==> src/rtl/sram_port_responder_pkg.sv <==
// Shared types for the SRAM port responder: client ids, op codes and read tag record.
package sram_port_responder_pkg;

  typedef enum logic {
    CLI_MAIN = 1'b0,
    CLI_SHI  = 1'b1
  } client_e;

  typedef enum logic {
    OP_RD = 1'b0,
    OP_WR = 1'b1
  } op_e;

  localparam int unsigned RD_TAG_WIDTH = 1 + 1;

  typedef struct packed {
    logic    valid;
    client_e client;
  } rd_tag_t;

endpackage

==> src/rtl/sram_rd_tag_pipe.sv <==
// Fixed-depth shift register carrying {valid, client_id} alongside in-flight SRAM reads.
module sram_rd_tag_pipe
  import sram_port_responder_pkg::*;
#(
  parameter int unsigned DEPTH = 3
) (
  input  logic    clk,
  input  logic    clear,
  input  rd_tag_t tag_in,
  output rd_tag_t tag_out
);

  rd_tag_t [DEPTH-1:0] stages;

  always_ff @(posedge clk) begin
    if (clear) begin
      stages <= '0;
    end else begin
      stages[0] <= tag_in;
      for (int unsigned i = 1; i < DEPTH; i++) begin
        stages[i] <= stages[i-1];
      end
    end
  end

  assign tag_out = stages[DEPTH-1];

endmodule

==> src/rtl/sram_port_responder.sv <==
// Arbitrates main and shifter read/write requests onto one single-ported synchronous SRAM
// and routes read returns back to the issuing client.
module sram_port_responder
  import sram_port_responder_pkg::*;
#(
  parameter int unsigned SRAM_ADDR_WIDTH = 19,
  parameter int unsigned SRAM_DATA_WIDTH = 72,
  parameter int unsigned READ_LATENCY    = 2,
  parameter int unsigned MAX_STARVE      = 4
) (
  input  logic                       clk,
  input  logic                       reset,
  input  logic                       wr_req,
  input  logic [SRAM_ADDR_WIDTH-1:0] wr_addr,
  input  logic [SRAM_DATA_WIDTH-1:0] wr_data,
  output logic                       wr_ack,
  input  logic                       rd_req,
  input  logic [SRAM_ADDR_WIDTH-1:0] rd_addr,
  output logic                       rd_ack,
  output logic [SRAM_DATA_WIDTH-1:0] rd_data,
  output logic                       rd_vld,
  input  logic                       wr_shi_req,
  input  logic [SRAM_ADDR_WIDTH-1:0] wr_shi_addr,
  input  logic [SRAM_DATA_WIDTH-1:0] wr_shi_data,
  output logic                       wr_shi_ack,
  input  logic                       rd_shi_req,
  input  logic [SRAM_ADDR_WIDTH-1:0] rd_shi_addr,
  output logic                       rd_shi_ack,
  output logic [SRAM_DATA_WIDTH-1:0] rd_shi_data,
  output logic                       rd_shi_vld,
  output logic [SRAM_ADDR_WIDTH-1:0] sram_addr,
  output logic                       sram_we,
  output logic                       sram_re,
  output logic [SRAM_DATA_WIDTH-1:0] sram_wr_data,
  input  logic [SRAM_DATA_WIDTH-1:0] sram_rd_data
);

  localparam int unsigned STARVE_W = $clog2(MAX_STARVE + 1);
  localparam logic [STARVE_W-1:0] STARVE_LIMIT = STARVE_W'(MAX_STARVE);

  logic [STARVE_W-1:0]        starve_cnt;
  logic                       main_any;
  logic                       shi_any;
  logic                       shi_wins;
  logic                       grant_valid;
  op_e                        grant_op;
  client_e                    grant_client;
  logic [SRAM_ADDR_WIDTH-1:0] grant_addr;
  logic [SRAM_DATA_WIDTH-1:0] grant_data;
  rd_tag_t                    tag_in;
  rd_tag_t                    tag_out;

  assign main_any = wr_req | rd_req;
  assign shi_any  = wr_shi_req | rd_shi_req;
  // Shifter normally wins; main takes the slot once it has waited MAX_STARVE shifter grants.
  assign shi_wins = shi_any && !(main_any && (starve_cnt == STARVE_LIMIT));

  always_comb begin
    wr_ack     = 1'b0;
    rd_ack     = 1'b0;
    wr_shi_ack = 1'b0;
    rd_shi_ack = 1'b0;
    if (!reset) begin
      if (shi_wins) begin
        if (wr_shi_req) wr_shi_ack = 1'b1;
        else            rd_shi_ack = 1'b1;
      end else if (main_any) begin
        if (wr_req) wr_ack = 1'b1;
        else        rd_ack = 1'b1;
      end
    end
  end

  always_comb begin
    grant_valid  = wr_ack | rd_ack | wr_shi_ack | rd_shi_ack;
    grant_op     = (wr_ack | wr_shi_ack) ? OP_WR : OP_RD;
    grant_client = (wr_shi_ack | rd_shi_ack) ? CLI_SHI : CLI_MAIN;
    grant_data   = wr_shi_ack ? wr_shi_data : wr_data;
    grant_addr   = '0;
    if (wr_shi_ack)      grant_addr = wr_shi_addr;
    else if (rd_shi_ack) grant_addr = rd_shi_addr;
    else if (wr_ack)     grant_addr = wr_addr;
    else if (rd_ack)     grant_addr = rd_addr;
    tag_in.valid  = grant_valid && (grant_op == OP_RD);
    tag_in.client = grant_client;
  end

  always_ff @(posedge clk) begin
    if (reset || !main_any || wr_ack || rd_ack) begin
      starve_cnt <= '0;
    end else if ((wr_shi_ack || rd_shi_ack) && (starve_cnt < STARVE_LIMIT)) begin
      starve_cnt <= starve_cnt + 1'b1;
    end
  end

  always_ff @(posedge clk) begin
    if (reset) begin
      sram_we      <= 1'b0;
      sram_re      <= 1'b0;
      sram_addr    <= '0;
      sram_wr_data <= '0;
    end else begin
      sram_we <= grant_valid && (grant_op == OP_WR);
      sram_re <= grant_valid && (grant_op == OP_RD);
      if (grant_valid) sram_addr <= grant_addr;
      if (grant_valid && (grant_op == OP_WR)) sram_wr_data <= grant_data;
    end
  end

  sram_rd_tag_pipe #(
    .DEPTH(READ_LATENCY + 1)
  ) u_tag_pipe (
    .clk    (clk),
    .clear  (reset),
    .tag_in (tag_in),
    .tag_out(tag_out)
  );

  always_ff @(posedge clk) begin
    if (reset) begin
      rd_data     <= '0;
      rd_shi_data <= '0;
      rd_vld      <= 1'b0;
      rd_shi_vld  <= 1'b0;
    end else begin
      rd_data     <= sram_rd_data;
      rd_shi_data <= sram_rd_data;
      rd_vld      <= tag_out.valid && (tag_out.client == CLI_MAIN);
      rd_shi_vld  <= tag_out.valid && (tag_out.client == CLI_SHI);
    end
  end

endmodule

==> config.mk <==
export PLATFORM = ihp-sg13g2
export DESIGN_NAME = sram_port_responder
export DESIGN_NICKNAME = d
export VERILOG_FILES = /design/src/rtl/sram_port_responder_pkg.sv /design/src/rtl/sram_rd_tag_pipe.sv /design/src/rtl/sram_port_responder.sv
export SDC_FILE = /design/constraint.sdc
export NUM_CORES = 1
export LEC_CHECK = 0
export ABC_AREA = 1
export BUFFER_PORTS_ARGS = -buffer_cell sg13g2_buf_2
export CAP_MARGIN = 10
export CELL_PAD_IN_SITES_DETAIL_PLACEMENT = 1
export CELL_PAD_IN_SITES_GLOBAL_PLACEMENT = 2
export CORE_UTILIZATION = 27
export CTS_CLUSTER_SIZE = 5
export DETAILED_ROUTE_END_ITERATION = 8
export PLACE_DENSITY_LB_ADDON = 0.1
export SYNTH_ARGS = -nofsm -noshare
export SYNTH_HDL_FRONTEND = slang
export SYNTH_SLANG_ARGS = --single-unit
==> constraint.sdc <==
create_clock -name clk -period 1.35 [get_ports clk]
set_input_delay 0.0675 -clock clk [delete_from_list [all_inputs] [get_ports clk]]
set_output_delay 0.0675 -clock clk [all_outputs]
set_load 0.02 [all_outputs]
# After elaboration in Yosys (flattened, before gate mapping)

Index checks and enable logic that the tools add are counted.

Register bits: 175
Bits of input ports: 298
Output and inout port bits: 243
Word-level logic and storage cells: 59

Add/subtract/negate cells: 1
Order comparisons: 1
Eq/ne operators: 1
Muxes and demuxes: 21
Bitwise logic cells: 9
Reduce and logical (&&, ||, !) cells: 13

Operators by type and width:

| kind                                                           | number |
|---|---|
| 19-bit 2-to-1 mux                                              | 4 |
| 72-bit 2-to-1 mux                                              | 1 |
| 1-bit 2-to-1 mux                                               | 16 |
| 1-bit logical AND                                              | 7 |
| 1-bit bitwise OR                                               | 7 |
| 1-bit logical OR                                               | 4 |
| 3-bit by 1-bit adder with 3-bit output (second input constant) | 1 |
| 3-bit == test (second input constant)                          | 1 |
| 3-bit less-than comparator (second input constant)             | 1 |
| 1-bit zero test                                                | 2 |
| 1-bit NOT                                                      | 2 |

# Depth between registers and ports, before layout

Gate-level depths: netlist of run 1.

Word-level depth: 10
Gate-level depth with buffers: 12
Gate-level depth less buffers: 9

# Modules after synthesis

Synthesis of run 1 repeated with hierarchy kept, for this count alone.

Cell total of the unflattened synthesis: 953
Area, all modules: 15,455.1 um^2

Modules (own cells, without submodules):

| module              | times used | cells each | area an instance (um^2) | sequential area each (um^2) |
|---|---|---|---|---|
| sram_port_responder | 1          | 932        | 15,041.4                | 8,328.1 |
| sram_rd_tag_pipe    | 1          | 21         | 413.7                   | 293.9 |

# Worst setup path before layout of run 1

OpenSTA, ideal clock, no wires.

Kind: register to register
Start point: reg starve_cnt[2]
End point: reg sram_wr_data[23]
Library setup time: 0.128 ns
Data arrival time: 0.896 ns
Required time: 1.222 ns
Slack: 0.325 ns
Cell stages (with the launch flop): 11
Buffers on the path: 3
Clock period less this slack: 1.025 ns
Path through: dfrbpq_1 -> nor2b_2 -> nand2_2 -> nand2_2 -> nand2_1 -> buf_8 -> nor2_2 -> buf_8 -> buf_8 -> nand2_1 -> o21ai_1

Word-level cells in the longest chain between the ends: 10
Elaborated cells between the ends (all ways): 19
Classes of those cells: eq/ne (1); mux (10); bitwise (4); reduce/logical (4)

Ends and longest elaborated chain:

| element                       | RTL line                   | RTL |
|---|---|---|
| from (decl)                   | sram_port_responder.sv:41  | `logic [STARVE_W-1:0] starve_cnt;` |
| from (signal assigned)        | sram_port_responder.sv:92  | `starve_cnt <= starve_cnt + 1'b1;` |
| 3-bit == test *               | sram_port_responder.sv:56  | `assign shi_wins = shi_any && !(main_any && (starve_cnt == STARVE_LIMIT));` |
| 1-bit logical AND *           | sram_port_responder.sv:56  |  |
| 1-bit zero test *             | sram_port_responder.sv:56  |  |
| 1-bit logical AND *           | sram_port_responder.sv:56  |  |
| 1-bit 2-to-1 mux              | sram_port_responder.sv:64  | `if (shi_wins) begin` |
| 1-bit 2-to-1 mux              | sram_port_responder.sv:63  | `if (!reset) begin` |
| 1-bit bitwise OR (3 in a row) | sram_port_responder.sv:75  | `grant_valid = wr_ack \| rd_ack \| wr_shi_ack \| rd_shi_ack;` |
| 1-bit logical AND             | sram_port_responder.sv:106 | `if (grant_valid && (grant_op == OP_WR)) sram_wr_data <= grant_data;` |
| to (signal assigned)          | sram_port_responder.sv:106 |  |
| to (decl)                     | sram_port_responder.sv:34  | `output logic [SRAM_DATA_WIDTH-1:0] sram_wr_data,` |

Every way passes the cells marked *; elsewhere a longest branch is shown, timed or not.
A chain may end at the register's enable or synchronous reset.

# Worst setup path in the final report of run 1

Start point: reg starve_cnt[2]
End point: reg sram_wr_data[11]

The elaborated chain is that of the path after synthesis.

==> results of run 1 <==
synth_stat cells, drive strengths merged:
cell	instances	area share, %
o21ai	88	5.3
a21oi	59	3.6
dfrbpq	175	57
nand2	134	6.6
nor2	121	5.9
nor2b	78	4.7
nor3	4	0.29
and3	1	0.084
nand4	38	2.8
nand3	59	3.6
inv	32	1.2
tiehi	1	0.048
xnor2	1	0.097
buf	140	8.9
report_power, final:
group	switching [mW]	total [mW]	internal (mW)
combinational	1.10	2.23	1.13
clock	1.78	5.33	3.55
sequential	0.141	7.59	7.45
total	3.03	15.2	12.1
cells by family (layout without fill, tap and decap cells):
logic type	after synthesis	in the layout	synth area share (%)
buffers and inverters	172	1006	10.1
DFF	175	175	57.0
and+or+nand+nor	435	435	23.9
xor gates and xnor gates	1	1	0.0965
AOI/OAI and AO/OA	147	147	8.87
other	1	175	0.0483
registers in the layout, indices dropped and copies added, names as in the netlist:
register,flops
rd_shi_data,72
sram_wr_data,72
sram_addr,19
u_tag_pipe.stages,4
starve_cnt,3
u_tag_pipe.tag_out,2
rd_shi_vld,1
rd_vld,1
sram_we,1
metal layers:
layer,vias to the layer above,GRT usage [%]
Metal5,-,0
Metal4,0,0.170
Metal3,98,16.7
Metal2,4307,24.0
Metal1,4940,-
metrics by stage:
stage               setup TNS (ns)  hold WS (ns)
floorplan                        0         0.158
global placement                 0         0.220
detailed placement               0         0.223
CTS                              0      0.000487
global route               -0.0255        0.0114
finish                           0       0.00974
worst paths after layout:
path,endpoint,startpoint,slack (ns)
worst max-delay path,sram_wr_data[11],starve_cnt[2],0.07
worst min-delay path,sram_addr[6],wr_shi_addr[6],0.01
worst max register to register,sram_wr_data[11],starve_cnt[2],0.07
worst min register to register,rd_vld,u_tag_pipe.tag_out[0],0.24
layout make-up:
type                       instances  share of cell area (%)
timing repair buffer             910                    38.0
sequential                       175                    32.1
multi-input combinational        583                    18.5
clock buffer                      49                    5.63
tie                              175                    4.75
inverter                          32                   0.693
clock inverter                    15                   0.306
what timing repair did:
item                                   in CTS  in global routing
hold buffers                              245                  0
gates resized for setup                     7                 27
pin swaps                                   0                  1
setup buffers                               0                 10
endpoints found under the hold margin     161                  0
setup endpoints to repair                   4                 53
critical path: stages, from the launching register on:
cell,delay [ns]
dfrbpq_2,0.19
nor2b_2,0.09
nand2_2,0.05
nand2_2,0.06
nand2_2,0.06
buf_1,0.08
nand2_1,0.07
nor2_2,0.10
buf_2,0.10
buf_8,0.08
buf_4,0.12
nand2_1,0.07
o21ai_1,0.06
==> results.json, run 1 <==
{
  "utilization_pct": 48.4,
  "boundaryPins": 541,
  "r2r_cells": 12,
  "final_cell_mix": "559 x buf_2, 245 x dlygate4sd3_1, 175 x tiehi, 172 x dfrbpq_1, 130 x nand2_1",
  "hold_viol_final": 0,
  "route.metal3.wl_mm": 26.8,
  "power_density_nw_per_um2": 567,
  "wl_metal4_mm": 1.01,
  "arrival_ns": 1.51,
  "worstSetupStartpointType": "flip-flop",
  "drt_first_pass_iters": 4,
  "cp-end-kind": "flip-flop",
  "dieArea_um2": 73400,
  "placed_cells": 1620,
  "syn_to_final_growth_pct": 77.6,
  "die_w_um": 271,
  "hpwl_mm": 43.5,
  "skew_ns": 0.00844,
  "ys_seq_area_share_pct": 57.0,
  "rsz0062_at_grt": "yes",
  "grt-ovfl-total": 0,
  "vias": 9345,
  "fmax_ghz": 0.782,
  "finalMaxSlewViolations": 0,
  "fin_crit_ns": 1.28,
  "row_count": 62,
  "die_y_um": 271,
  "cts_root_buf": "buf_8",
  "highest_layer": "Metal4",
  "fin_crit_sh_pct": 94.7,
  "tapcell.inserted": 0,
  "maxSlewHeadroom_pct": 92.0,
  "ir_drop_mv": 15.4,
  "p_total_mw": 15.2,
  "drcViolationCount": 0,
  "place_congestion": 0.617,
  "grt_usage_pct": 10.1,
  "leakagePower_nw": 1830,
  "synth.distinct_cells": 22,
  "core-area_um2": 55200,
  "drt_wl_total_mm": 58.2,
  "multi_input_area_um2": 4950,
  "syn_area_um2": 15000,
  "grt_pass1_wl_mm": 82.8,
  "crit_required_ns": 1.58,
  "numCtsBuffers": 49,
  "fin_cells": 1939,
  "yosys_warnings": 1,
  "placed_cell_area_um2": 20900,
  "dp_slack_ns": 0.0385,
  "antenna_found_initial": 0,
  "finalWorstSetupSlack_ns": 0.0712,
  "htreeDepth": 5,
  "post_drt_wl_per_cell_um": 30.0,
  "clockBufferDepth": 3,
  "wl_metal2_mm": 30.4,
  "grt_max_degree": 17,
  "fillers": 3855,
  "final_common_cell": "buf_2",
  "antenna_left": 0,
  "worst_pin_slew_ns": 0.200,
  "syn-mean-instance-area_um2": 16.2,
  "portBuffers": 540,
  "maxCapViolCount": 0,
  "clk_pin_slew_ns": 0.03,
  "path_class": "reg2reg",
  "register_area_um2": 8580,
  "drt_iter0_drc": 429,
  "violations": "max-fanout violations",
  "drv_fanout": 1,
  "status": "finished with violations",
  "finalInstanceArea_um2": 26700,
  "clock_sinks": 175,
  "postSynthRegisterBits": 175,
  "tritoncts": "done",
  "antenna_cells": 0,
  "avgViaCountPerCell": 4.82,
  "syn_inst": 931,
  "clock_latency_ns": 0.38,
  "start_util_pct": 27.2,
  "whs_path_depth": 5,
  "hold_class": "in2reg",
  "drive_above_1_share_pct": 33.4,
  "grt_pass1_vias": 10493,
  "crit_fanout": 8,
  "final_nets": 2224,
  "setup_viol": 0
}
No activity file was read; power rests on OpenSTA's default activity.
==> inputs of run 2 (changes only) <==
--- a/config.mk
+++ b/config.mk
@@ -6,13 +6,13 @@
 export NUM_CORES = 1
 export LEC_CHECK = 0
 export ABC_AREA = 1
-export BUFFER_PORTS_ARGS = -buffer_cell sg13g2_buf_2
 export CAP_MARGIN = 10
 export CELL_PAD_IN_SITES_DETAIL_PLACEMENT = 1
 export CELL_PAD_IN_SITES_GLOBAL_PLACEMENT = 2
-export CORE_UTILIZATION = 27
+export CORE_UTILIZATION = 36
 export CTS_CLUSTER_SIZE = 5
 export DETAILED_ROUTE_END_ITERATION = 8
+export DONT_BUFFER_PORTS = 1
 export PLACE_DENSITY_LB_ADDON = 0.1
 export SYNTH_ARGS = -nofsm -noshare
 export SYNTH_HDL_FRONTEND = slang
==> results.json, run 2 (same netlist as run 1, synthesis figures left out) <==
{
  "cp-end-kind": "flip-flop",
  "hpwl_mm": 36.6,
  "drt_wl_total_mm": 54.6,
  "grt_most_used_layer": "Metal2",
  "clockBufferDepth": 3,
  "dp_slack_ns": 0.00727,
  "drt_iter0_drc": 558,
  "drv_fanout": 1,
  "grt_usage_pct": 11.3,
  "antenna_found_initial": 0,
  "dieArea_um2": 57300,
  "violations": "negative hold slack, max-fanout violations",
  "utilization_pct": 56.0,
  "placed_cells": 1071,
  "grt_max_degree": 56,
  "start_util_pct": 36.8,
  "numCtsBuffers": 49,
  "post_drt_wl_per_cell_um": 37.3,
  "htreeDepth": 5,
  "hold_class": "in2reg",
  "maxSlewHeadroom_pct": 89.9,
  "leakagePower_nw": 1180,
  "power_density_nw_per_um2": 642,
  "hold_viol_final": 5,
  "crit_fanout": 8,
  "arrival_ns": 1.55,
  "antenna_left": 0,
  "reg_top3": "rd_shi_data: 72 flops, sram_wr_data: 72 flops, sram_addr: 19 flops",
  "tapcell.inserted": 0,
  "path_class": "reg2reg",
  "grt_util_metal2_pct": 26.8,
  "fmax_ghz": 0.768,
  "drive_above_1_share_pct": 7.10,
  "wl_metal4_mm": 1.98,
  "antenna_cells": 0,
  "boundaryPins": 541,
  "portBuffers": 0,
  "ir_drop_mv": 14.2,
  "grt_pass1_vias": 8316,
  "skew_ns": 0.00965,
  "clk_pin_slew_ns": 0.03,
  "grt_util_metal3_pct": 19.0,
  "drt_first_pass_iters": 5,
  "cts_root_buf": "buf_8",
  "grt-ovfl-total": 0,
  "final_nets": 1750,
  "die_w_um": 239,
  "syn_to_final_growth_pct": 52.2,
  "final_cell_mix": "322 x dlygate4sd3_1, 175 x tiehi, 174 x dfrbpq_1, 130 x nand2_1, 115 x nor2_1",
  "wl_metal2_mm": 27.9,
  "die_y_um": 239,
  "maxCapViolCount": 0,
  "clock_latency_ns": 0.37,
  "tritoncts": "done",
  "use_metal4_pct": 0.427,
  "grt_pass1_wl_mm": 71.0,
  "drcViolationCount": 0,
  "row_count": 53,
  "route.metal3.wl_mm": 24.7,
  "hold-worst-slack_ns": -0.0164,
  "clock_sinks": 175,
  "fin_crit_ns": 1.30,
  "finalMaxSlewViolations": 0,
  "finalWorstSetupSlack_ns": 0.0474,
  "place_congestion": 0.630,
  "worst_pin_slew_ns": 0.254,
  "vias": 8258,
  "final_common_cell": "dlygate4sd3_1",
  "worstSetupStartpointType": "flip-flop",
  "setup_viol": 0,
  "status": "finished with violations",
  "fin_cells": 1465,
  "fin_crit_sh_pct": 96.5,
  "core-area_um2": 40900,
  "crit_required_ns": 1.60,
  "avgViaCountPerCell": 5.64
}
-- run 2: area by class of cell --
cell class,count,area [um^2]
inverter,32,185
timing repair buffer,436,6330
multi-input combinational,583,4950
tie,175,1270
fill,2662,18000
sequential,175,8570
clock buffer,49,1500
clock inverter,15,81.6
-- run 2: final timing paths --
kind / startpoint / endpoint / slack (ns) / cells after the start
worst max-delay path: starve_cnt[2] / sram_addr[16] / 0.05 / 10
worst min-delay path: wr_addr[5] / sram_addr[5] / -0.02 / 4
worst max register to register: starve_cnt[2] / sram_addr[16] / 0.05 / 10
worst min register to register: u_tag_pipe.tag_out[0] / rd_vld / 0.25 / 1
-- run 2: worst max-delay path: stages (launching register included) --
cell and delay [ns]:
dfrbpq_2 0.19, nor2b_2 0.12, nand2_2 0.08, nand2_2 0.05
buf_2 0.13, buf_1 0.15, buf_1 0.17, nand3_1 0.13
nand3_1 0.08, nor2_1 0.05, nor2_1 0.05
-- run 2: timing repair --
action	in CTS	in global routing
endpoints found under the setup margin	2	9
endpoints found under the hold margin	171	73
pin swaps	1	1
gates resized for setup	7	5
hold buffers	228	94
setup buffers	0	4
-- run 2: power breakdown --
| group | total, mW | internal (mW) | switching, mW |
|---|---|---|---|
| Combinational | 1.36 | 0.777 | 0.586 |
| Clock | 5.37 | 3.55 | 1.82 |
| Sequential | 7.98 | 7.45 | 0.524 |
| Total | 14.7 | 11.8 | 2.93 |
-- run 2: per-layer routing --
layer | vias up | share of wire (%)
Metal5 | - | 0.026
Metal3 | 274 | 45
Metal1 | 3981 | -
Metal2 | 4001 | 51
Metal4 | 2 | 3.6
-- run 2: through the flow --
stage / power [mW] / setup TNS (ns) / instance area (um^2) / hold WS [ns]
floorplan: 8.49 / 0 / 16300 / 0.158
global placement: 8.70 / 0 / 15900 / 0.148
detailed placement: 8.71 / 0 / 15900 / 0.146
CTS: 14.5 / 0 / 21300 / -0.164
global route: 15.2 / -0.0855 / 22900 / -0.0125
finish: 14.7 / 0 / 22900 / -0.0164
